===== src/rtl/mips_multicycle_controller_if.sv =====
// Control bundle between the multi-cycle controller and the datapath/memory.
// The master side is the controller.
interface mips_multicycle_controller_if #(
  parameter int unsigned CNT_W = 32
);
  logic [5:0]       opcode;
  logic [5:0]       func;
  logic             zero;
  logic             mem_ready;
  logic             mem_read;
  logic             mem_write;
  logic             i_or_d;
  logic             ir_write;
  logic             pc_write;
  logic             reg_write;
  logic             alu_src_a;
  logic [1:0]       alu_src_b;
  logic [2:0]       alu_op;
  logic [1:0]       pc_src;
  logic [1:0]       reg_dst;
  logic [1:0]       wb_sel;
  logic             retire;
  logic [CNT_W-1:0] instr_count;
  logic             err;

  modport master (
    input  opcode, func, zero, mem_ready,
    output mem_read, mem_write, i_or_d, ir_write, pc_write, reg_write,
           alu_src_a, alu_src_b, alu_op, pc_src, reg_dst, wb_sel,
           retire, instr_count, err
  );

  modport slave (
    output opcode, func, zero, mem_ready,
    input  mem_read, mem_write, i_or_d, ir_write, pc_write, reg_write,
           alu_src_a, alu_src_b, alu_op, pc_src, reg_dst, wb_sel,
           retire, instr_count, err
  );
endinterface


===== src/rtl/mips_multicycle_controller.sv =====
// Multi-cycle MIPS control FSM: sequences fetch/decode/execute/memory/writeback,
// traps memory-ready timeouts into a sticky HALT, and counts retired instructions.
module mips_multicycle_controller #(
  parameter int unsigned MEM_TIMEOUT = 16,
  parameter int unsigned CNT_W       = 32
) (
  input  logic                          clk,
  input  logic                          rst,
  mips_multicycle_controller_if.master  bus
);
  localparam logic [5:0] OP_RTYPE = 6'b000000;
  localparam logic [5:0] OP_J     = 6'b000010;
  localparam logic [5:0] OP_JAL   = 6'b000011;
  localparam logic [5:0] OP_BEQ   = 6'b000100;
  localparam logic [5:0] OP_BNE   = 6'b000101;
  localparam logic [5:0] OP_ADDI  = 6'b001000;
  localparam logic [5:0] OP_SLTI  = 6'b001010;
  localparam logic [5:0] OP_LW    = 6'b100011;
  localparam logic [5:0] OP_SW    = 6'b101011;
  localparam logic [5:0] FN_JR    = 6'b001000;

  localparam logic [2:0] AOP_ADD = 3'b000;
  localparam logic [2:0] AOP_SUB = 3'b001;
  localparam logic [2:0] AOP_AND = 3'b010;
  localparam logic [2:0] AOP_OR  = 3'b011;
  localparam logic [2:0] AOP_SLT = 3'b100;

  // Counter only needs to hold 0..MEM_TIMEOUT-1; the last value arms the trap.
  localparam int unsigned WAIT_W  = (MEM_TIMEOUT > 1) ? $clog2(MEM_TIMEOUT) : 1;
  localparam int unsigned TO_LAST = (MEM_TIMEOUT > 0) ? MEM_TIMEOUT - 1 : 0;

  typedef enum logic [3:0] {
    S_FETCH, S_DECODE, S_MEMADR, S_MEMRD, S_MEMWB, S_MEMWR, S_RTEXE,
    S_RTWB, S_BRANCH, S_IEXE, S_IWB, S_JUMP, S_JR, S_HALT
  } state_e;

  state_e             state_q, state_d;
  logic [WAIT_W-1:0]  wait_cnt_q, wait_cnt_d;
  logic [CNT_W-1:0]   cnt_q;
  logic               err_q;

  logic       mr, mw, iod, irw, pcw, rw, asa, ret, timeout_hit, wait_last, mem_state;
  logic [1:0] asb, psrc, rdst, wbs;
  logic [2:0] aop;

  assign wait_last = (MEM_TIMEOUT != 0) && (wait_cnt_q == WAIT_W'(TO_LAST));
  assign mem_state = (state_q == S_FETCH) || (state_q == S_MEMRD) || (state_q == S_MEMWR);

  always_comb begin
    state_d     = state_q;
    mr          = 1'b0;
    mw          = 1'b0;
    iod         = 1'b0;
    irw         = 1'b0;
    pcw         = 1'b0;
    rw          = 1'b0;
    asa         = 1'b0;
    asb         = 2'b00;
    aop         = AOP_ADD;
    psrc        = 2'b00;
    rdst        = 2'b00;
    wbs         = 2'b00;
    ret         = 1'b0;
    timeout_hit = 1'b0;
    case (state_q)
      S_FETCH: begin
        mr  = 1'b1;
        asb = 2'b01;
        if (bus.mem_ready) begin
          irw     = 1'b1;
          pcw     = 1'b1;
          state_d = S_DECODE;
        end else if (wait_last) begin
          timeout_hit = 1'b1;
          state_d     = S_HALT;
        end
      end
      S_DECODE: begin
        asb = 2'b11;
        case (bus.opcode)
          OP_LW, OP_SW:    state_d = S_MEMADR;
          OP_RTYPE:        state_d = (bus.func == FN_JR) ? S_JR : S_RTEXE;
          OP_BEQ, OP_BNE:  state_d = S_BRANCH;
          OP_ADDI, OP_SLTI: state_d = S_IEXE;
          OP_J, OP_JAL:    state_d = S_JUMP;
          default: begin
            ret     = 1'b1;
            state_d = S_FETCH;
          end
        endcase
      end
      S_MEMADR: begin
        asa     = 1'b1;
        asb     = 2'b10;
        state_d = (bus.opcode == OP_SW) ? S_MEMWR : S_MEMRD;
      end
      S_MEMRD: begin
        mr  = 1'b1;
        iod = 1'b1;
        if (bus.mem_ready) begin
          state_d = S_MEMWB;
        end else if (wait_last) begin
          timeout_hit = 1'b1;
          state_d     = S_HALT;
        end
      end
      S_MEMWB: begin
        rw      = 1'b1;
        wbs     = 2'b01;
        ret     = 1'b1;
        state_d = S_FETCH;
      end
      S_MEMWR: begin
        mw  = 1'b1;
        iod = 1'b1;
        if (bus.mem_ready) begin
          ret     = 1'b1;
          state_d = S_FETCH;
        end else if (wait_last) begin
          timeout_hit = 1'b1;
          state_d     = S_HALT;
        end
      end
      S_RTEXE: begin
        asa = 1'b1;
        case (bus.func)
          6'b100010: aop = AOP_SUB;
          6'b100100: aop = AOP_AND;
          6'b100101: aop = AOP_OR;
          6'b101010: aop = AOP_SLT;
          default:   aop = AOP_ADD;
        endcase
        state_d = S_RTWB;
      end
      S_RTWB: begin
        rw      = 1'b1;
        rdst    = 2'b01;
        ret     = 1'b1;
        state_d = S_FETCH;
      end
      S_BRANCH: begin
        asa     = 1'b1;
        aop     = AOP_SUB;
        psrc    = 2'b01;
        ret     = 1'b1;
        pcw     = ((bus.opcode == OP_BEQ) &&  bus.zero) ||
                  ((bus.opcode == OP_BNE) && !bus.zero);
        state_d = S_FETCH;
      end
      S_IEXE: begin
        asa     = 1'b1;
        asb     = 2'b10;
        aop     = (bus.opcode == OP_SLTI) ? AOP_SLT : AOP_ADD;
        state_d = S_IWB;
      end
      S_IWB: begin
        rw      = 1'b1;
        ret     = 1'b1;
        state_d = S_FETCH;
      end
      S_JUMP: begin
        psrc = 2'b10;
        pcw  = 1'b1;
        ret  = 1'b1;
        if (bus.opcode == OP_JAL) begin
          rw   = 1'b1;
          rdst = 2'b10;
          wbs  = 2'b10;
        end
        state_d = S_FETCH;
      end
      S_JR: begin
        psrc    = 2'b11;
        pcw     = 1'b1;
        ret     = 1'b1;
        state_d = S_FETCH;
      end
      S_HALT:  state_d = S_HALT;
      default: state_d = S_HALT;
    endcase
  end

  always_comb begin
    if (state_d != state_q)             wait_cnt_d = '0;
    else if (mem_state && !bus.mem_ready) wait_cnt_d = wait_cnt_q + 1'b1;
    else                                 wait_cnt_d = wait_cnt_q;
  end

  always_ff @(posedge clk or posedge rst) begin
    if (rst) begin
      state_q    <= S_FETCH;
      wait_cnt_q <= '0;
      cnt_q      <= '0;
      err_q      <= 1'b0;
    end else begin
      state_q    <= state_d;
      wait_cnt_q <= wait_cnt_d;
      if (ret) cnt_q <= cnt_q + 1'b1;
      err_q      <= err_q | timeout_hit;
    end
  end

  // State decodes as FETCH during reset, so combinational outputs are masked by rst.
  assign bus.mem_read    = mr  & ~rst;
  assign bus.mem_write   = mw  & ~rst;
  assign bus.i_or_d      = iod & ~rst;
  assign bus.ir_write    = irw & ~rst;
  assign bus.pc_write    = pcw & ~rst;
  assign bus.reg_write   = rw  & ~rst;
  assign bus.alu_src_a   = asa & ~rst;
  assign bus.alu_src_b   = rst ? '0 : asb;
  assign bus.alu_op      = rst ? '0 : aop;
  assign bus.pc_src      = rst ? '0 : psrc;
  assign bus.reg_dst     = rst ? '0 : rdst;
  assign bus.wb_sel      = rst ? '0 : wbs;
  assign bus.retire      = ret & ~rst;
  assign bus.instr_count = cnt_q;
  assign bus.err         = err_q;
endmodule

===== src/flat_wrapper.sv =====
// flat-port wrapper written by rule: the top's interface ports become plain ports
module mips_multicycle_controller_flat 
#(
  parameter int unsigned MEM_TIMEOUT = 16,
  parameter int unsigned CNT_W       = 32
)
  (clk, rst, bus_opcode, bus_func, bus_zero, bus_mem_ready, bus_mem_read, bus_mem_write, bus_i_or_d, bus_ir_write, bus_pc_write, bus_reg_write, bus_alu_src_a, bus_alu_src_b, bus_alu_op, bus_pc_src, bus_reg_dst, bus_wb_sel, bus_retire, bus_instr_count, bus_err);
  mips_multicycle_controller_if #(.CNT_W(CNT_W)) bus_i ();
  input  logic clk;
  input  logic rst;
  input wire logic [$bits(bus_i.opcode)-1:0] bus_opcode;
  input wire logic [$bits(bus_i.func)-1:0] bus_func;
  input wire logic [$bits(bus_i.zero)-1:0] bus_zero;
  input wire logic [$bits(bus_i.mem_ready)-1:0] bus_mem_ready;
  output wire logic [$bits(bus_i.mem_read)-1:0] bus_mem_read;
  output wire logic [$bits(bus_i.mem_write)-1:0] bus_mem_write;
  output wire logic [$bits(bus_i.i_or_d)-1:0] bus_i_or_d;
  output wire logic [$bits(bus_i.ir_write)-1:0] bus_ir_write;
  output wire logic [$bits(bus_i.pc_write)-1:0] bus_pc_write;
  output wire logic [$bits(bus_i.reg_write)-1:0] bus_reg_write;
  output wire logic [$bits(bus_i.alu_src_a)-1:0] bus_alu_src_a;
  output wire logic [$bits(bus_i.alu_src_b)-1:0] bus_alu_src_b;
  output wire logic [$bits(bus_i.alu_op)-1:0] bus_alu_op;
  output wire logic [$bits(bus_i.pc_src)-1:0] bus_pc_src;
  output wire logic [$bits(bus_i.reg_dst)-1:0] bus_reg_dst;
  output wire logic [$bits(bus_i.wb_sel)-1:0] bus_wb_sel;
  output wire logic [$bits(bus_i.retire)-1:0] bus_retire;
  output wire logic [$bits(bus_i.instr_count)-1:0] bus_instr_count;
  output wire logic [$bits(bus_i.err)-1:0] bus_err;
  assign bus_i.opcode = bus_opcode;
  assign bus_i.func = bus_func;
  assign bus_i.zero = bus_zero;
  assign bus_i.mem_ready = bus_mem_ready;
  assign bus_mem_read = bus_i.mem_read;
  assign bus_mem_write = bus_i.mem_write;
  assign bus_i_or_d = bus_i.i_or_d;
  assign bus_ir_write = bus_i.ir_write;
  assign bus_pc_write = bus_i.pc_write;
  assign bus_reg_write = bus_i.reg_write;
  assign bus_alu_src_a = bus_i.alu_src_a;
  assign bus_alu_src_b = bus_i.alu_src_b;
  assign bus_alu_op = bus_i.alu_op;
  assign bus_pc_src = bus_i.pc_src;
  assign bus_reg_dst = bus_i.reg_dst;
  assign bus_wb_sel = bus_i.wb_sel;
  assign bus_retire = bus_i.retire;
  assign bus_instr_count = bus_i.instr_count;
  assign bus_err = bus_i.err;
  mips_multicycle_controller #(.MEM_TIMEOUT(MEM_TIMEOUT), .CNT_W(CNT_W)) u_core (.clk(clk), .rst(rst), .bus(bus_i));
endmodule

===== config.mk =====
export PLATFORM = ihp-sg13g2
export DESIGN_NAME = mips_multicycle_controller_flat
export DESIGN_NICKNAME = d
export VERILOG_FILES = /design/src/rtl/mips_multicycle_controller_if.sv /design/src/rtl/mips_multicycle_controller.sv /design/src/flat_wrapper.sv
export SDC_FILE = /design/constraint.sdc
export NUM_CORES = 1
export LEC_CHECK = 0
export BUFFER_PORTS_ARGS = -buffer_cell sg13g2_buf_1
export CAP_MARGIN = 20
export CORE_MARGIN = 20
export CORE_UTILIZATION = 45
export CTS_BUF_LIST = sg13g2_buf_8
export CTS_CLUSTER_DIAMETER = 150
export CTS_CLUSTER_SIZE = 8
export DETAILED_ROUTE_END_ITERATION = 8
export PLACE_DENSITY = 0.73
export SETUP_SLACK_MARGIN = 0.1
export SYNTH_ARGS = -nofsm -noshare
export SYNTH_HDL_FRONTEND = slang
export SYNTH_SLANG_ARGS = --single-unit

===== constraint.sdc =====
create_clock -name clk -period 1.62 [get_ports clk]
set_input_delay 0.081 -clock clk [delete_from_list [all_inputs] [get_ports clk]]
set_output_delay 0.081 -clock clk [all_outputs]
set_load 0.03 [all_outputs]

===== ihp-sg13g2_excerpts/config.mk =====
# From ihp-sg13g2/config.mk (excerpt)
# A value set with ?= is a default, which the design's own settings replace.
export DONT_USE_CELLS += \
sg13g2_lgcp_1 \
sg13g2_sighold \
sg13g2_slgcp_1 \
sg13g2_dfrbp_2
export CORE_MARGIN ?= 17.5
export PLACE_DENSITY ?= 0.65
export MIN_ROUTING_LAYER    ?= Metal2
export MAX_ROUTING_LAYER    ?= Metal5

===== ihp-sg13g2_excerpts/tech.lef =====
# From ihp-sg13g2/lef/sg13g2_tech.lef (excerpt)
LAYER Metal1
  TYPE ROUTING ;
  DIRECTION HORIZONTAL ;
  PITCH 0.42 ;
  WIDTH 0.16 ;
END Metal1
LAYER Metal2
  TYPE ROUTING ;
  DIRECTION VERTICAL ;
  PITCH 0.48 ;
  WIDTH 0.20 ;
END Metal2
LAYER Metal3
  TYPE ROUTING ;
  DIRECTION HORIZONTAL ;
  PITCH 0.42 ;
  WIDTH 0.20 ;
END Metal3
LAYER Metal4
  TYPE ROUTING ;
  DIRECTION VERTICAL ;
  PITCH 0.48 ;
  WIDTH 0.20 ;
END Metal4
LAYER Metal5
  TYPE ROUTING ;
  DIRECTION HORIZONTAL ;
  PITCH 0.42 ;
  WIDTH 0.20 ;
END Metal5
# From ihp-sg13g2/lef/sg13g2_stdcell.lef (excerpt)
SITE CoreSite
  CLASS CORE ;
  SIZE 0.48 BY 3.78 ;
END CoreSite

===== ihp-sg13g2_excerpts/setRC.tcl =====
# From ihp-sg13g2/setRC.tcl (excerpt)
# kohm/um and pF/um, for estimates until the routed wires are extracted.
set_layer_rc -layer Metal2 -resistance 2.53519E-03 -capacitance 1.69121E-04
set_layer_rc -layer Metal3 -resistance 1.54329E-03 -capacitance 1.82832E-04
set_layer_rc -layer Metal4 -resistance 6.31424E-04 -capacitance 1.66454E-04
set_layer_rc -layer Metal5 -resistance 6.84051E-04 -capacitance 8.57431E-05
set_wire_rc -signal -resistance 2.07259E-03 -capacitance 1.73072E-04
set_wire_rc -clock -resistance 2.48603E-03 -capacitance 1.44812E-04

===== ihp-sg13g2_excerpts/cells.lib =====
/* Excerpt of the cell library that the flow read, with its values unchanged. It holds, for a
   selection of cell families, the type with the most total area after synthesis (run 1). It also
   covers part of the worst setup path after layout (run 1). Delay tables are given for some arcs of
   that path. The other tables are samples, cut to their first index points. Other cells, attributes
   and tables are omitted. */
/* ihp-sg13g2/lib/sg13g2_stdcell_typ_1p20V_25C.lib */
library (sg13g2_stdcell_typ_1p20V_25C) {
  delay_model : table_lookup;
  capacitive_load_unit (1,pf);
  leakage_power_unit : "1pW";
  time_unit : "1ns";
  voltage_unit : "1V";
  nom_temperature : 25;
  nom_voltage : 1.2;
  operating_conditions (sg13g2_stdcell_typ_1p20V_25C) {
    process : 1;
    temperature : 25;
    voltage : 1.2;
  }
  power_lut_template (POWER_7x7ds1) {
    variable_1 : input_transition_time;
    variable_2 : total_output_net_capacitance;
  }
  lu_table_template (TIMING_DELAY_7x7ds1) {
    variable_1 : input_net_transition;
    variable_2 : total_output_net_capacitance;
  }
  power_lut_template (passive_POWER_7x1ds1) {
    variable_1 : input_transition_time;
  }
  cell (sg13g2_dfrbpq_1) {
    area : 48.9888;
    cell_leakage_power : 510.516;
    pin (Q) {
      direction : "output";
      function : "IQ";
      max_capacitance : 0.3;
    }
    pin (CLK) {
      direction : "input";
      capacitance : 0.00276968;
      internal_power () {
        rise_power (passive_POWER_7x1ds1) {
          index_1 ("0.0186, 0.0966");
          values ( \
            "0.0110468, 0.0106605" \
          );
        }
      }
    }
    pin (D) {
      direction : "input";
      capacitance : 0.00141962;
    }
    pin (RESET_B) {
      direction : "input";
      capacitance : 0.00508666;
    }
    ff (IQ,IQN) {
      clear : "RESET_B'";
      clocked_on : "CLK";
      next_state : "D";
    }
  }
  cell (sg13g2_dfrbpq_2) {
    area : 50.8032;
    pin (Q) {
      direction : "output";
      function : "IQ";
      max_capacitance : 0.6;
      timing () {
        related_pin : "CLK";
        timing_sense : non_unate;
        timing_type : rising_edge;
        cell_rise (TIMING_DELAY_7x7ds1) {
          index_1 ("0.0186, 0.0966, 0.174, 0.3294, 0.6408, 1.263, 2.5074");
          index_2 ("0.001, 0.0468, 0.078, 0.1296, 0.216, 0.36, 0.6");
          values ( \
            "0.167479, 0.239245, 0.282804, 0.354412, 0.474129, 0.673521, 1.006", \
            "0.205028, 0.276785, 0.320311, 0.392013, 0.511729, 0.711206, 1.04357", \
            "0.230715, 0.302456, 0.345941, 0.417511, 0.537241, 0.736556, 1.0695", \
            "0.269105, 0.340814, 0.384362, 0.455974, 0.575667, 0.774967, 1.10725", \
            "0.3243, 0.396061, 0.439583, 0.511148, 0.630938, 0.830225, 1.16242", \
            "0.400433, 0.47233, 0.515871, 0.587529, 0.707205, 0.906748, 1.23883", \
            "0.502744, 0.575123, 0.618683, 0.690349, 0.810033, 1.00941, 1.34157" \
          );
        }
      }
    }
    pin (CLK) {
      direction : "input";
      capacitance : 0.00277906;
    }
    pin (D) {
      direction : "input";
      capacitance : 0.00142328;
    }
    pin (RESET_B) {
      direction : "input";
      capacitance : 0.00513072;
    }
    ff (IQ,IQN) {
      clear : "RESET_B'";
      clocked_on : "CLK";
      next_state : "D";
    }
  }
  cell (sg13g2_inv_1) {
    area : 5.4432;
    pin (Y) {
      direction : "output";
      function : "!(A)";
      max_capacitance : 0.3;
      timing () {
        related_pin : "A";
        timing_sense : negative_unate;
        timing_type : combinational;
        cell_fall (TIMING_DELAY_7x7ds1) {
          index_1 ("0.0186, 0.0966, 0.174, 0.3294, 0.6408, 1.263, 2.5074");
          index_2 ("0.001, 0.0234, 0.039, 0.0648, 0.108, 0.18, 0.3");
          values ( \
            "0.0198838, 0.0721482, 0.106608, 0.163526, 0.258838, 0.417664, 0.68239", \
            "0.0396842, 0.11785, 0.155482, 0.21366, 0.309006, 0.467732, 0.732414", \
            "0.0504068, 0.151895, 0.196172, 0.259858, 0.357974, 0.517016, 0.781368", \
            "0.0639681, 0.20284, 0.259958, 0.33725, 0.447722, 0.613551, 0.87889", \
            "0.0825663, 0.278092, 0.355484, 0.457674, 0.59548, 0.788178, 1.07181", \
            "0.10692, 0.382434, 0.493138, 0.633677, 0.820791, 1.06594, 1.40599", \
            "0.138582, 0.518518, 0.678865, 0.883179, 1.1421, 1.4823, 1.92415" \
          );
        }
      }
    }
    pin (A) {
      direction : "input";
      capacitance : 0.00286745;
    }
  }
  cell (sg13g2_nand3_1) {
    area : 9.072;
    cell_leakage_power : 87.1848;
    pin (Y) {
      direction : "output";
      function : "!(A*B*C)";
      max_capacitance : 0.3;
    }
    pin (A) {
      direction : "input";
      capacitance : 0.00287977;
    }
    pin (B) {
      direction : "input";
      capacitance : 0.00300949;
    }
    pin (C) {
      direction : "input";
      capacitance : 0.00297917;
    }
  }
  cell (sg13g2_nor2_1) {
    area : 7.2576;
    cell_leakage_power : 82.9235;
    pin (Y) {
      direction : "output";
      function : "!(A+B)";
      max_capacitance : 0.3;
    }
    pin (A) {
      direction : "input";
      capacitance : 0.00304068;
    }
    pin (B) {
      direction : "input";
      capacitance : 0.00291906;
    }
  }
  cell (sg13g2_or3_1) {
    area : 12.7008;
    pin (X) {
      direction : "output";
      function : "(A+B+C)";
      max_capacitance : 0.3;
      timing () {
        related_pin : "B";
        timing_sense : positive_unate;
        timing_type : combinational;
        cell_fall (TIMING_DELAY_7x7ds1) {
          index_1 ("0.0186, 0.0966, 0.174, 0.3294, 0.6408, 1.263, 2.5074");
          index_2 ("0.001, 0.0234, 0.039, 0.0648, 0.108, 0.18, 0.3");
          values ( \
            "0.128107, 0.203094, 0.240933, 0.300179, 0.396809, 0.556906, 0.823261", \
            "0.156272, 0.231527, 0.269774, 0.328907, 0.425563, 0.585704, 0.852069", \
            "0.177169, 0.254006, 0.292505, 0.351961, 0.448708, 0.608977, 0.87564", \
            "0.209146, 0.28931, 0.328312, 0.388304, 0.485781, 0.645965, 0.91237", \
            "0.253286, 0.340232, 0.380473, 0.440705, 0.538595, 0.699444, 0.966367", \
            "0.31122, 0.411361, 0.453286, 0.516435, 0.613602, 0.774322, 1.04102", \
            "0.38955, 0.50993, 0.557556, 0.623937, 0.725409, 0.886033, 1.15326" \
          );
        }
      }
    }
    pin (A) {
      direction : "input";
      capacitance : 0.00259423;
    }
    pin (B) {
      direction : "input";
      capacitance : 0.00252763;
    }
    pin (C) {
      direction : "input";
      capacitance : 0.00240308;
    }
  }
  cell (sg13g2_xnor2_1) {
    area : 14.5152;
    cell_leakage_power : 194.767;
    pin (Y) {
      direction : "output";
      function : "!(A^B)";
      max_capacitance : 0.3;
      internal_power () {
        related_pin : "B";
        rise_power (POWER_7x7ds1) {
          index_1 ("0.0186, 0.0966, 0.174");
          index_2 ("0.001, 0.0234, 0.039");
          values ( \
            "0.00795466, 0.0079216, 0.00774113", \
            "0.00761747, 0.00777512, 0.00773681", \
            "0.00762305, 0.00778906, 0.00773407" \
          );
        }
      }
    }
    pin (A) {
      direction : "input";
      capacitance : 0.00562179;
    }
    pin (B) {
      direction : "input";
      capacitance : 0.00508831;
    }
  }
}

**Word-level counts from Yosys, hierarchy flattened**

Index checks and enable logic that the tools add are counted.
Widths: inputs -> output; s select.

- Register bits after elaboration: 41
- Bits of input ports: 16
- Word-level logic and storage cells: 104

- Add/sub/neg operators: 2
- Eq/ne operators: 27
- Multiplexer cells: 37
- Bitwise logic cells: 10
- Reduce and logical (&&, ||, !) cells: 24

Operators with widths:

| kind | number |
|---|---|
| $eq 6x6->1 const B | 6 |
| $add 32x1->32 const B | 1 |
| $pmux 4 s8 | 1 |
| $mux 4 | 7 |
| $eq 4x4->1 const B | 6 |
| $pmux 4 s5 | 1 |
| $eq 6x4->1 const B | 3 |
| $eq 4x3->1 const B | 4 |
| $reduce_or 2->1 | 8 |
| $eq 6x2->1 const B | 2 |
| $eq 6x3->1 const B | 2 |
| $pmux 2 s3 | 2 |
| $pmux 3 s4 | 1 |
| $mux 1 | 11 |
| $mux 2 | 5 |
| $mux 3 | 3 |
| $pmux 3 s3 | 1 |
| $reduce_or 9->1 | 1 |
| $and 1x1->1 | 8 |
| $eq 4x2->1 const B | 2 |
| $pmux 2 s2 | 2 |
| $logic_not 6->1 | 1 |
| $pmux 1 s3 | 2 |
| $reduce_or 3->1 | 2 |
| other kinds (13) | 18 |

**Depth between registers and ports, before layout**

Gate-level depths: netlist (run 1).

- Depth after elaboration: 6
- Mapped depth: 9
- Depth with buffers taken out: 6

**Least setup slack after synthesis (run 1)**

Ideal clock, no wire load.

- Kind: input to output
- Start: input rst
- End: output bus_pc_write
- Arrival time: 1.410 ns
- Required time: 1.539 ns
- Path slack: 0.129 ns
- Cell stages on the path: 4
- Buffers on the path: 0
- Cell sequence: inv_1 -> nand2_1 -> a21oi_1 -> or3_1

- Longest elaborated chain between the ends: 2

RTL lines:

| element | line | RTL |
|---|---|---|
| from (decl) | flat_wrapper.sv:10 | `input logic rst;` |
| $not 1->1 | mips_multicycle_controller.sv:208 | `assign bus.pc_write = pcw & ~rst;` |
| $and 1x1->1 | mips_multicycle_controller.sv:208 |  |
| to (decl) | flat_wrapper.sv:19 | `output wire logic [$bits(bus_i.pc_write)-1:0] bus_pc_write;` |

No other way between the ends.

**Worst setup path in the final report (run 1)**

- Start: register u_core.state_q[1]
- End: output bus_alu_op[2]

- Longest elaborated chain between the ends: 3
- Elaborated cells on any way between the ends: 5
- Those cells by class: eq/ne: 3; mux: 2

RTL lines:

| element | line | RTL |
|---|---|---|
| from (decl) | mips_multicycle_controller.sv:37 | `state_e state_q, state_d;` |
| from (signal assigned) | mips_multicycle_controller.sv:196 | `state_q <= state_d;` |
| $eq 4x4->1 / $eq 4x3->1 (equally long branches) | mips_multicycle_controller.sv:65 | `case (state_q)` |
| $pmux 3 s3 * | mips_multicycle_controller.sv:65 |  |
| $mux 3 * | mips_multicycle_controller.sv:212 | `assign bus.alu_op = rst ? '0 : aop;` |
| to (decl) | flat_wrapper.sv:23 | `output wire logic [$bits(bus_i.alu_op)-1:0] bus_alu_op;` |

Every way passes the cells marked *; elsewhere a longest branch is shown, timed or not.

**Cells and area after synthesis (run 1), for the excerpt's cell types**

Instances and area:

| library cell | number | total area (µm²) |
|---|---|---|
| dfrbpq_1 | 41 | 2008.5 |
| xnor2_1 | 28 | 406.4 |
| nor2_1 | 31 | 225.0 |
| nand3_1 | 22 | 199.6 |
| inv_1 | 10 | 54.4 |
| or3_1 | 3 | 38.1 |
| types not in the excerpt (32) | 172 | 1930.3 |
| total | 307 | 4862.3 |

**Worst setup path after layout (run 1), arc by arc**

Extracted parasitics: loads include the wires, and delays are computed at the effective capacitance, not at the whole load.

- Kind: register to output
- Clock arrival at the launching flip-flop: 0.1710 ns

Arcs:

| library cell | pins | edge in and out | input wire delay (ns) | input transition (ns) | fanout | load (pF) | cell delay (ns) | output arrival (ns) |
|---|---|---|---|---|---|---|---|---|
| dfrbpq_2 | CLK -> Q | rise -> rise | 0.0000 | 0.0284 | 8 | 0.0390 | 0.2313 | 0.4023 |
| buf_2 | A -> X | rise -> rise | 0.0009 | 0.0894 | 7 | 0.0316 | 0.1375 | 0.5407 |
| inv_1 | A -> Y | rise -> fall | 0.0001 | 0.0747 | 5 | 0.0256 | 0.1102 | 0.6510 |
| nor2_2 | A -> Y | fall -> rise | 0.0002 | 0.0900 | 5 | 0.0209 | 0.1261 | 0.7773 |
| nand4_1 | A -> Y | rise -> fall | 0.0002 | 0.1076 | 3 | 0.0118 | 0.1762 | 0.9538 |
| or3_1 | B -> X | fall -> fall | 0.0001 | 0.1656 | 1 | 0.0040 | 0.1852 | 1.1391 |
| a21oi_1 | A2 -> Y | fall -> rise | 0.0000 | 0.0383 | 1 | 0.0035 | 0.0771 | 1.2162 |
| buf_2 | A -> X | rise -> rise | 0.0000 | 0.0699 | 1 | 0.0353 | 0.1333 | 1.3495 |

- Arrival time: 1.3501 ns
- Required time: 1.5390 ns
- Path slack: 0.1889 ns

==> results of run 1 <==
==> cell usage in the layout (no fill, tap or decap), types with 2 or more instances in the layout <==
master / instances
nor4_1: 12
buf_2: 9
or2_1: 6
nor2b_1: 3
and2_1: 7
mux2_1: 3
nor4_2: 2
nor2_2: 3
nor3_1: 11
a22oi_1: 7
dfrbpq_1: 39
xor2_1: 11
nand2b_1: 12
xnor2_1: 28
dfrbpq_2: 2
a221oi_1: 5
a21oi_1: 12
nand2_1: 18
nand3b_1: 5
nand3_1: 22
and4_2: 2
buf_1: 97
buf_4: 2
and4_1: 6
inv_1: 17
nor2_1: 29
buf_8: 9
or3_1: 3
nand4_1: 14
and3_1: 5
o21ai_1: 5
==> synth_stat cells, drive strengths merged, types with 11 or more instances <==
cell type,n,area share
a21oi,12,0.022
buf,17,0.052
dfrbpq,41,0.41
inv,11,0.013
nand2,18,0.027
nand2b,13,0.025
nand3,22,0.041
nand4,14,0.031
nor2,32,0.049
nor3,12,0.024
nor4,14,0.034
xnor2,28,0.084
xor2,11,0.033
==> metrics by stage <==
step                      cell area, µm²  power [mW]  instances
after floorplan                     4860        2.71        307
after detailed placement            5340        2.89        389
after global routing                5700        3.86        414
after CTS                           5600        3.59        405
after global placement              5340        2.88        389
final                               5700        3.66        414
==> layout make-up <==
| cell class | instances | share of cell area |
|---|---|---|
| Clock buffer | 9 | 0.0372 |
| Multi-Input combinational cell | 238 | 0.449 |
| Timing Repair Buffer | 108 | 0.143 |
| Clock inverter | 7 | 0.00669 |
| Sequential cell | 41 | 0.353 |
| Inverter | 11 | 0.0108 |
==> report_power, final <==
| part | total (mW) | internal, mW | switching (mW) |
|---|---|---|---|
| logic | 1.32 | 0.496 | 0.822 |
| registers | 1.66 | 1.55 | 0.107 |
| clock network | 0.685 | 0.421 | 0.264 |
| total | 3.66 | 2.47 | 1.19 |
==> state kept, by name, summed over array words and instances (netlist names) <==
name / flops
u_core.bus.instr_count: 32
u_core.wait_cnt_q: 4
u_core.bus.err: 1
u_core.state_q: 4
==> worst max-delay path: stages, from the launching register on <==
cell and delay [ns]:
dfrbpq_2 0.23, buf_2 0.14, inv_1 0.11, nor2_2 0.13, nand4_1 0.18, or3_1 0.19
a21oi_1 0.08, buf_2 0.13
==> worst paths after layout <==
kind                                                        start                                     end  slack, ns  cells after the start
setup / recovery                      u_core.state_q[1]$_DFF_PP0_                           bus_alu_op[2]       0.19                      7
hold / removal                                      bus_mem_ready             u_core.state_q[0]$_DFF_PP0_       0.26                      3
setup reg to reg           u_core.bus.instr_count[13]$_DFFE_PP0P_  u_core.bus.instr_count[31]$_DFFE_PP0P_       0.19                      7
hold reg to reg                          u_core.bus.err$_DFF_PP0_                u_core.bus.err$_DFF_PP0_       0.28                      2
max in group asynchronous                                     rst  u_core.bus.instr_count[25]$_DFFE_PP0P_       0.77                      4
min in group asynchronous                                     rst  u_core.bus.instr_count[18]$_DFFE_PP0P_       0.51                      3
==> routing by layer <==
| layer | GRT usage | up-vias |
|---|---|---|
| Metal2 | 0.173 | 1175 |
| Metal4 | 0 | 0 |
| Metal3 | 0.0994 | 52 |
| Metal5 | 0 | - |
| Metal1 | - | 1329 |
==> what timing repair did <==
item / CTS / global route
endpoints found under the setup margin: 6 / 21
hold buffers: 0 / 0
resized for setup: 4 / 9
pin swaps: 0 / 5
setup buffers: 0 / 9
==> cells by family after synthesis <==
family | Yosys count
flip-flops | 41
AND/OR/NAND/NOR | 165
XOR/XNOR | 39
buffers and inverters | 28
AO/OA/AOI/OAI | 31
multiplexers | 3
==> impl_results.md, run 1 <==
* Routability cong. at 0.510
* Seq/Total Area, Yosys at 0.413
* Clock Tree Root: buf_8
* Initial antenna violation count at 0
* MaxCap Viol Count at 0
* Highest routed layer: Metal4
* Post-layout min period at 1.43 ns
* RSZ-0062 raised after global routing: yes
* Largest family of logic cells by synthesized area: simple AND/OR/NAND/NOR gates
* Post-synthesis mux area share at 0.0112
* Hold Fails Final Rpt at 0
* Clk_skew at 0.00234 ns
* CP Class: reg -> out
* Worst EP required at 1.54 ns
* Max-fanout violation count at 0
* Final core occ at 0.559
* Routed Metal2 length at 5580 µm
* H-Tree Depth at 3
* Compound-Gate Fraction of Synth Area at 0.0675
* Max Root-Sink Buffers at 2
* First-pass GRT wire length at 15,400 µm
* CTS Buf Count at 9
* Min-Delay Path Class: in -> reg
* Status: complete, no violations
* Largest net degree at the start of global routing at 9
* Core box area at 10,200 µm²
* Simple-Gate Fraction of Synth Area at 0.327
* Clock transition at path regs at 0.03 ns
* Total number of vias at 2,556
* Fin crit share at 0.883
* Crit path launch type: flip-flop
* Ant diodes at 0
* Die Footprint at 20,700 µm²
* Drt drc at 0
* Register area at 2010 µm²
* Tapcells at 0
* Xor and xnor area share after synthesis at 0.116
* Vias/cell at 6.17
* Final TNS setup at 0 ns
* Die Height at 144 µm
* Pre-CTS WS at 0.0948 ns
* Mapped Avg Cell Area at 15.8 µm²
* Placed wire-length estimate at 7970 µm
* Crit path arrival time at 1.35 ns
* Worst Tran Pin Value at 0.465 ns
* Clk Latency, worst-skew pair at 0.17 ns
* Synthesized Nets at 323
* Final setup margin at 0.189 ns
* Fillers at 565
* Starting Density at 0.477
* Worst setup EP type: primary output
* Metal3 WL at 4060 µm
* Post-synth top flop: dfrbpq_1
* Count of cell types in the netlist at 38
* Routed WL per cell at 23.9 µm
* Aggregate global routing overflow at 0
* Vias in the first global route at 2,488
* Cells after synthesis at 307
* I/O Buffers at 67
* Multi-input logic area at 2560 µm²
* Final setup fails at 0
* Rel. slew slack at 0.815
* Row count at 26
* Starting DRT DRC Count at 175
* Max Slew Vio Count at 0
* Clock sinks at 41
* Ports at 68
* Drt pass-1 iters at 4
* Final WL at 9880 µm
* Nets@finish at 425
* Max VDD drop at 5.73 mV
* Leak pwr at 309 nW
* Die X at 144 µm
* TritonCTS clock tree: built
* Area growth from synthesis to layout at 17.2%
* Warnings from Yosys at 1
* GRT Util Overall at 0.0659
* Max Freq at 699 MHz
* Syn Std Cell Area at 4860 µm²
* Power density cells at 643 nW/µm²
* Share of cells above drive strength 1 at 0.0845
* #FFs+latches synth at 41
* Worst Hold Slack at 0.256 ns
* Metal4 wire length at 244 µm
* DRT antenna net count at 0
* Crit path max fanout at 8
Note: power is estimated with default switching activity, not from simulation.
==> inputs of run 2 (changes only) <==
--- a/config.mk
+++ b/config.mk
@@ -13,7 +13,7 @@
 export CTS_CLUSTER_DIAMETER = 150
 export CTS_CLUSTER_SIZE = 8
 export DETAILED_ROUTE_END_ITERATION = 8
-export PLACE_DENSITY = 0.73
+export PLACE_DENSITY_LB_ADDON = 0.08
 export SETUP_SLACK_MARGIN = 0.1
 export SYNTH_ARGS = -nofsm -noshare
 export SYNTH_HDL_FRONTEND = slang
==> run 2 against run 1 <==
Register-to-register slack got worse by 0.02 ns. Largest power group unchanged. Sequential share of layout area increased by 0.20 points. Worst hold slack improved by 0.013 ns. Critical path type unchanged. Worst setup slack got worse by 0.026 ns. Routed wire length increased by 0.35%. Die area unchanged.
==> impl_results.md, run 2 (synthesis gave the netlist of run 1 again) <==
* Leak pwr at 302 nW (-2.5%)
* Leading cell type in the layout, fill and taps excluded: buf_1
* Worst setup EP type: primary output
* Vias/cell at 6.03 (-2.3%)
* Ant diodes at 0 (unchanged)
* Clk_skew at 0.00281 ns (+0.000477 ns)
* Initial antenna violation count at 0 (unchanged)
* Aggregate global routing overflow at 0 (unchanged)
* Fin area at 5660 µm² (-0.73%)
* Area growth from synthesis to layout at 16.3%
* Critical Path Start: u_core.state_q[1]$_DFF_PP0_
* Crit path arrival time at 1.38 ns (+0.03 ns)
* Max VDD drop at 9.61 mV (+68%)
* End of the critical path: bus_alu_op[1]
* Post-route total power at 3.65 mW (-0.41%)
* Reg-to-reg setup timing slack at 0.17 ns (-0.02 ns)
* Starting DRT DRC Count at 128 (-27%)
* CP Class: reg -> out
* Hold Fails Final Rpt at 0 (unchanged)
* Placed insts at 386 (-0.77%)
* Final setup fails at 0 (unchanged)
* Metal4 wire length at 125 µm (-49%)
* Power density cells at 645 nW/µm² (+0.32%)
* Max Root-Sink Buffers at 2 (unchanged)
* NetSw at 1.21 mW (+1.1%)
* Path depth of the worst reg2reg path at 7 (unchanged)
* Max Slew Vio Count at 0 (unchanged)
* Commonest non-fill, non-tap cells in the layout: buf_1 (92), dfrbpq_1 (41), nor2_1 (30)
* Placed wire-length estimate at 7820 µm (-1.9%)
* TritonCTS clock tree: built
* Fillers at 610 (+8.0%)
* CTS Buf Count at 9 (unchanged)
* Register area at 2010 µm² (-0.18%)
* Routed Metal2 length at 5410 µm (-3.1%)
* Final Non-Filler Cells at 410 (-0.97%)
* Routability cong. at 0.513 (+0.59%)
* Row count at 26 (unchanged)
* Max Freq at 686 MHz (-1.8%)
* Multi-input logic area at 2540 µm² (-0.64%)
* Metal3 WL at 4380 µm (+8.0%)
* Worst Tran Pin Value at 0.472 ns (+0.00730 ns)
* Min-Delay Path Class: reg -> reg
* Die X at 144 µm (unchanged)
* Starting Density at 0.477 (unchanged)
* First-pass GRT wire length at 15,900 µm (+3.1%)
* RSZ-0062 raised after global routing: no
* Sw frac at 0.330 (+0.00479)
* Largest net degree at the start of global routing at 9 (unchanged)
* Final WL at 9910 µm (+0.35%)
* Nets@finish at 421 (-0.94%)
* Crit path launch type: flip-flop
* Drt drc at 0 (unchanged)
* Die Footprint at 20,700 µm² (unchanged)
* Rel. slew slack at 0.812 (-0.00291)
* Max reg flops at 32 (unchanged)
* Clock transition at path regs at 0.03 ns (about the same)
* Clk Latency, worst-skew pair at 0.17 ns (about the same)
* Die Height at 144 µm (unchanged)
* I/O Buffers at 67 (unchanged)
* Post-layout min period at 1.46 ns (+0.0265 ns)
* Tapcells at 0 (unchanged)
* GRT Util Overall at 0.0679 (+0.00199)
* DRT antenna net count at 0 (unchanged)
* Placement Cell Area at 5310 µm² (-0.51%)
* Clock Tree Root: buf_8
* Final TNS setup at 0 ns (unchanged)
* RR Startpoint: u_core.state_q[3]$_DFF_PP0_
* H-Tree Depth at 3 (unchanged)
* Status: complete, no violations
* MaxCap Viol Count at 0 (unchanged)
* R2R Path End: u_core.bus.instr_count[3]$_DFFE_PP0P_
* Worst EP required at 1.54 ns (about the same)
* Gate power share at 0.359 (about the same)
* Worst Hold Slack at 0.269 ns (+0.0131 ns)
* Fin crit share at 0.900 (+0.0163)
* Max-fanout violation count at 0 (unchanged)
* Clock sinks at 41 (unchanged)
* Internal Power at 2.44 mW (-1.1%)
* Crit path max fanout at 8 (unchanged)
* Ports at 68 (unchanged)
* Share of cells above drive strength 1 at 0.0756 (-0.00893)
* Total number of vias at 2,472 (-3.3%)
* Seq pwr share at 0.451 (-0.002)
* Vias in the first global route at 2,524 (+1.4%)
* Core box area at 10,200 µm² (unchanged)
* Routed WL per cell at 24.2 µm (+1.3%)
* Drt pass-1 iters at 4 (unchanged)
* Power share of the clock group at 0.190 (+0.003)
-- run 2: changes by cell type in the layout (fill, tap and decap cells not counted) --
cell / before / now
nor2_2: 3 / 2
buf_1: 97 / 92
a21o_2: 1 / 0
a21o_1: 1 / 2
nor4_2: 2 / 1
nor4_1: 12 / 13
buf_4: 2 / 3
dfrbpq_1: 39 / 41
nor2_1: 29 / 30
dfrbpq_2: 2 / 0
-- run 2: cell type report --
class | count | share of cell area
repair buffers | 104 | 0.140
inverters | 11 | 0.0109
multi-input cells | 238 | 0.450
clock buffers | 9 | 0.0375
flip-flops and latches | 41 | 0.355
clock inverters | 7 | 0.00674
-- run 2: stage by stage --
step                      utilization  setup WS [ns]
after floorplan                     -          0.129
after global placement          0.521          0.173
after detailed placement        0.521          0.129
after CTS                       0.546         0.0744
after global routing            0.555         0.0571
final                           0.555          0.162
-- run 2: what timing repair did --
action                                  4_1_cts  5_1_grt
setup buffers                                 0        8
pin swaps                                     1        5
endpoints found under the setup margin        4       17
hold buffers                                  0        0
gates resized for setup                       2       11
-- run 2: how the worst min path moves through the flow --
stage                                                        end                              startpoint  cells after the start
after detailed placement  u_core.bus.instr_count[31]$_DFFE_PP0P_  u_core.bus.instr_count[31]$_DFFE_PP0P_                      1
final                     u_core.bus.instr_count[31]$_DFFE_PP0P_  u_core.bus.instr_count[31]$_DFFE_PP0P_                      1
after CTS                 u_core.bus.instr_count[31]$_DFFE_PP0P_  u_core.bus.instr_count[31]$_DFFE_PP0P_                      1
after floorplan                                    bus_alu_op[1]                             bus_func[3]                      1
after global routing      u_core.bus.instr_count[31]$_DFFE_PP0P_  u_core.bus.instr_count[31]$_DFFE_PP0P_                      1
after global placement    u_core.bus.instr_count[31]$_DFFE_PP0P_  u_core.bus.instr_count[31]$_DFFE_PP0P_                      1
-- run 2: critical path, cell delays in order (launching register included) --
cell      delay [ns]
dfrbpq_1        0.24
buf_4           0.15
inv_1           0.09
nor2_2          0.11
nand4_1         0.20
buf_1           0.12
nor4_1          0.13
buf_2           0.16
-- run 2: power groups by stage --
stage | Sequential, mW | Clock (mW) | Combinational (mW)
global placement | 1.65 | 0 | 1.21
CTS | 1.64 | 0.709 | 1.23
floorplan | 1.70 | 0 | 1.01
detailed placement | 1.66 | 0 | 1.22
global route | 1.66 | 0.744 | 1.43
finish | 1.65 | 0.694 | 1.31
-- run 2: per-layer routing --
metal | global-route usage | part of all wire | vias to the layer above
Metal5 | 0 | 0 | -
Metal4 | 0 | 0.013 | 0
Metal3 | 0.108 | 0.44 | 31
Metal2 | 0.171 | 0.55 | 1129
Metal1 | - | - | 1312
==> inputs of run 3 (changes only) <==
--- a/config.mk
+++ b/config.mk
@@ -7,8 +7,9 @@
 export LEC_CHECK = 0
 export BUFFER_PORTS_ARGS = -buffer_cell sg13g2_buf_1
 export CAP_MARGIN = 20
-export CORE_MARGIN = 20
-export CORE_UTILIZATION = 45
+export CELL_PAD_IN_SITES_DETAIL_PLACEMENT = 2
+export CELL_PAD_IN_SITES_GLOBAL_PLACEMENT = 2
+export CORE_UTILIZATION = 36
 export CTS_BUF_LIST = sg13g2_buf_8
 export CTS_CLUSTER_DIAMETER = 150
 export CTS_CLUSTER_SIZE = 8
==> run 3 against run 2 <==
Die area grew 10%. Worst hold slack gained 0.0048 ns. Cell area grew 0.55%. Largest cell class unchanged. First-iteration DRC count grew 8.6%. Sequential share of layout area shrank 0.13 points. Sequential power is essentially flat.
==> impl_results.md, run 3 (synthesis gave the netlist of run 1 again) <==
* Vias in the first global route at 2,816 (+12%)
* Ports at 68 (unchanged)
* Ant diodes at 0 (unchanged)
* Reg-to-reg setup timing slack at 0.18 ns (about the same)
* Drt pass-1 iters at 4 (unchanged)
* RR Startpoint: u_core.state_q[0]$_DFF_PP0_
* H-Tree Depth at 3 (unchanged)
* Hold path depth at 1 (unchanged)
* Aggregate global routing overflow at 0 (unchanged)
* Core box area at 13,100 µm² (+29%)
* Fillers at 899 (+47%)
* Max VDD drop at 8.88 mV (-7.7%)
* Drt drc at 0 (unchanged)
* Area growth from synthesis to layout at 17.0%
* Worst Hold Slack at 0.274 ns (+0.00483 ns)
* CTS Buf Count at 9 (unchanged)
* Max Slew Vio Count at 0 (unchanged)
* Worst Tran Pin Value at 0.268 ns (-0.204 ns)
* Clock transition at path regs at 0.03 ns (about the same)
* Nets@finish at 423 (+0.48%)
* Routed WL per cell at 28.0 µm (+16%)
* Vias/cell at 6.20 (+2.8%)
* Leak pwr at 474 nW (+57%)
* Row count at 30 (+15%)
* Metal3 WL at 4970 µm (+13%)
* Clock Tree Root: buf_8
* Hold_sp: u_core.bus.instr_count[31]$_DFFE_PP0P_
* Final TNS setup at 0 ns (unchanged)
* Final setup margin at 0.183 ns (+0.0205 ns)
* Placed insts at 389 (+0.78%)
* Max reg flops at 32 (unchanged)
* Crit path max fanout at 8 (unchanged)
* MaxCap Viol Count at 0 (unchanged)
* I/O Buffers at 67 (unchanged)
* Leading cell type in the layout, fill and taps excluded: buf_1
* Clk Latency, worst-skew pair at 0.17 ns (about the same)
* Die Footprint at 22,900 µm² (+10%)
* GRT Util Overall at 0.0701 (+0.00221)
* Rel. slew slack at 0.893 (+0.0814)
* Worst EP required at 1.64 ns (+0.10 ns)
* Crit path arrival time at 1.45 ns (+0.07 ns)
* Power density cells at 651 nW/µm² (+0.90%)
* Initial antenna violation count at 0 (unchanged)
* CP Class: reg -> reg
* Final setup fails at 0 (unchanged)
* WHS Endpoint: u_core.bus.instr_count[31]$_DFFE_PP0P_
* Min-Delay Path Class: reg -> reg
* First-pass GRT wire length at 18,800 µm (+18%)
* Path depth of the worst reg2reg path at 6 (-1)
* Largest net degree at the start of global routing at 9 (unchanged)
* Final WL at 11,500 µm (+16%)
* Die X at 151 µm (+5.1%)
* Clk_skew at 0.00255 ns (-0.000266 ns)
* Final core occ at 0.434 (-0.122)
* Metal4 wire length at 127 µm (+1.6%)
* Hold bufs inserted after CTS at 0 (unchanged)
* Max-fanout violation count at 0 (unchanged)
* RSZ-0062 raised after global routing: yes
* R2R Path End: u_core.wait_cnt_q[0]$_DFFE_PP0P_
* Crit path launch type: flip-flop
* Clock sinks at 41 (unchanged)
* Routed Metal2 length at 6420 µm (+19%)
* DRT antenna net count at 0 (unchanged)
* Share of cells above drive strength 1 at 0.0898 (+0.0142)
* Total number of vias at 2,554 (+3.3%)
* Starting DRT DRC Count at 139 (+8.6%)
* TritonCTS clock tree: built
* Max Freq at 696 MHz (+1.4%)
* Pre-CTS WS at 0.0591 ns (-0.0701 ns)
* Starting Density at 0.371 (-0.107)
* Fin crit share at 0.887 (-0.0127)
* Tapcells at 0 (unchanged)
* Max Root-Sink Buffers at 2 (unchanged)
* Worst setup EP type: flip-flop
* Status: complete, no violations
* Die Height at 151 µm (+5.1%)
* Commonest non-fill, non-tap cells in the layout: buf_1 (94), dfrbpq_1 (39), nor2_1 (29)
* Placed wire-length estimate at 9260 µm (+18%)
* Hold Fails Final Rpt at 0 (unchanged)
* Routability cong. at 0.513 (about the same)
* Post-layout min period at 1.44 ns (-0.0205 ns)
* Final Non-Filler Cells at 412 (+0.49%)
run 3: changes by cell type in the layout (fill, tap and decap cells not counted), moves of 2 or more:
cell and delta:
buf_1 +2, dfrbpq_1 -2, dfrbpq_2 +2, inv_1 -2, inv_2 +2
run 3: power by group:
group          internal [mW]  switching [mW]
clock                  0.421           0.277
sequential              1.55           0.121
combinational          0.468           0.862
total                   2.44            1.26
run 3: routing by layer:
layer,share of wire,GRT usage,vias up
Metal1,-,-,1322
Metal2,0.56,0.185,1206
Metal3,0.43,0.105,26
Metal4,0.011,0,0
Metal5,0,0,-
run 3: layout make-up:
type / instances / area, µm² / area share
Sequential cell: 41 / 2010 / 0.354
Multi-Input combinational cell: 238 / 2560 / 0.450
Inverter: 11 / 65.3 / 0.0115
Clock buffer: 9 / 212 / 0.0373
Timing Repair Buffer: 106 / 802 / 0.141
Clock inverter: 7 / 38.1 / 0.00670
run 3: how the worst max path moves through the flow:
| stage | start | slack, ns | end |
|---|---|---|---|
| 3_5_place_dp | bus_opcode[5] | 0.06 | u_core.wait_cnt_q[0]$_DFFE_PP0P_ |
| 6_report | u_core.state_q[0]$_DFF_PP0_ | 0.18 | u_core.wait_cnt_q[0]$_DFFE_PP0P_ |
| 4_1_cts | u_core.state_q[1]$_DFF_PP0_ | 0.10 | bus_alu_op[2] |
| 5_1_grt | u_core.state_q[2]$_DFF_PP0_ | 0.07 | u_core.wait_cnt_q[0]$_DFFE_PP0P_ |
| 3_3_place_gp | u_core.bus.instr_count[14]$_DFFE_PP0P_ | 0.17 | u_core.bus.instr_count[31]$_DFFE_PP0P_ |
| 2_1_floorplan | rst | 0.13 | bus_pc_write |
run 3: repair_timing:
action,in CTS,in global routing
gates resized for setup,3,14
endpoints found under the hold margin,0,0
endpoints found under the setup margin,4,26
setup buffers,1,6
pin swaps,1,6
run 3: stage by stage:
stage                     power (mW)  cell area (µm²)
after floorplan                 2.71             4860
after global placement          2.92             5330
after detailed placement        2.94             5330
after CTS                       3.66             5600
after global routing            3.94             5690
final                           3.70             5690
run 3: worst max-delay path: stages (launching register included):
cell,delay [ns]
dfrbpq_2,0.21
nand2b_1,0.16
nor2_1,0.12
nand2b_1,0.08
a221oi_1,0.26
mux2_1,0.25
nor4_1,0.19
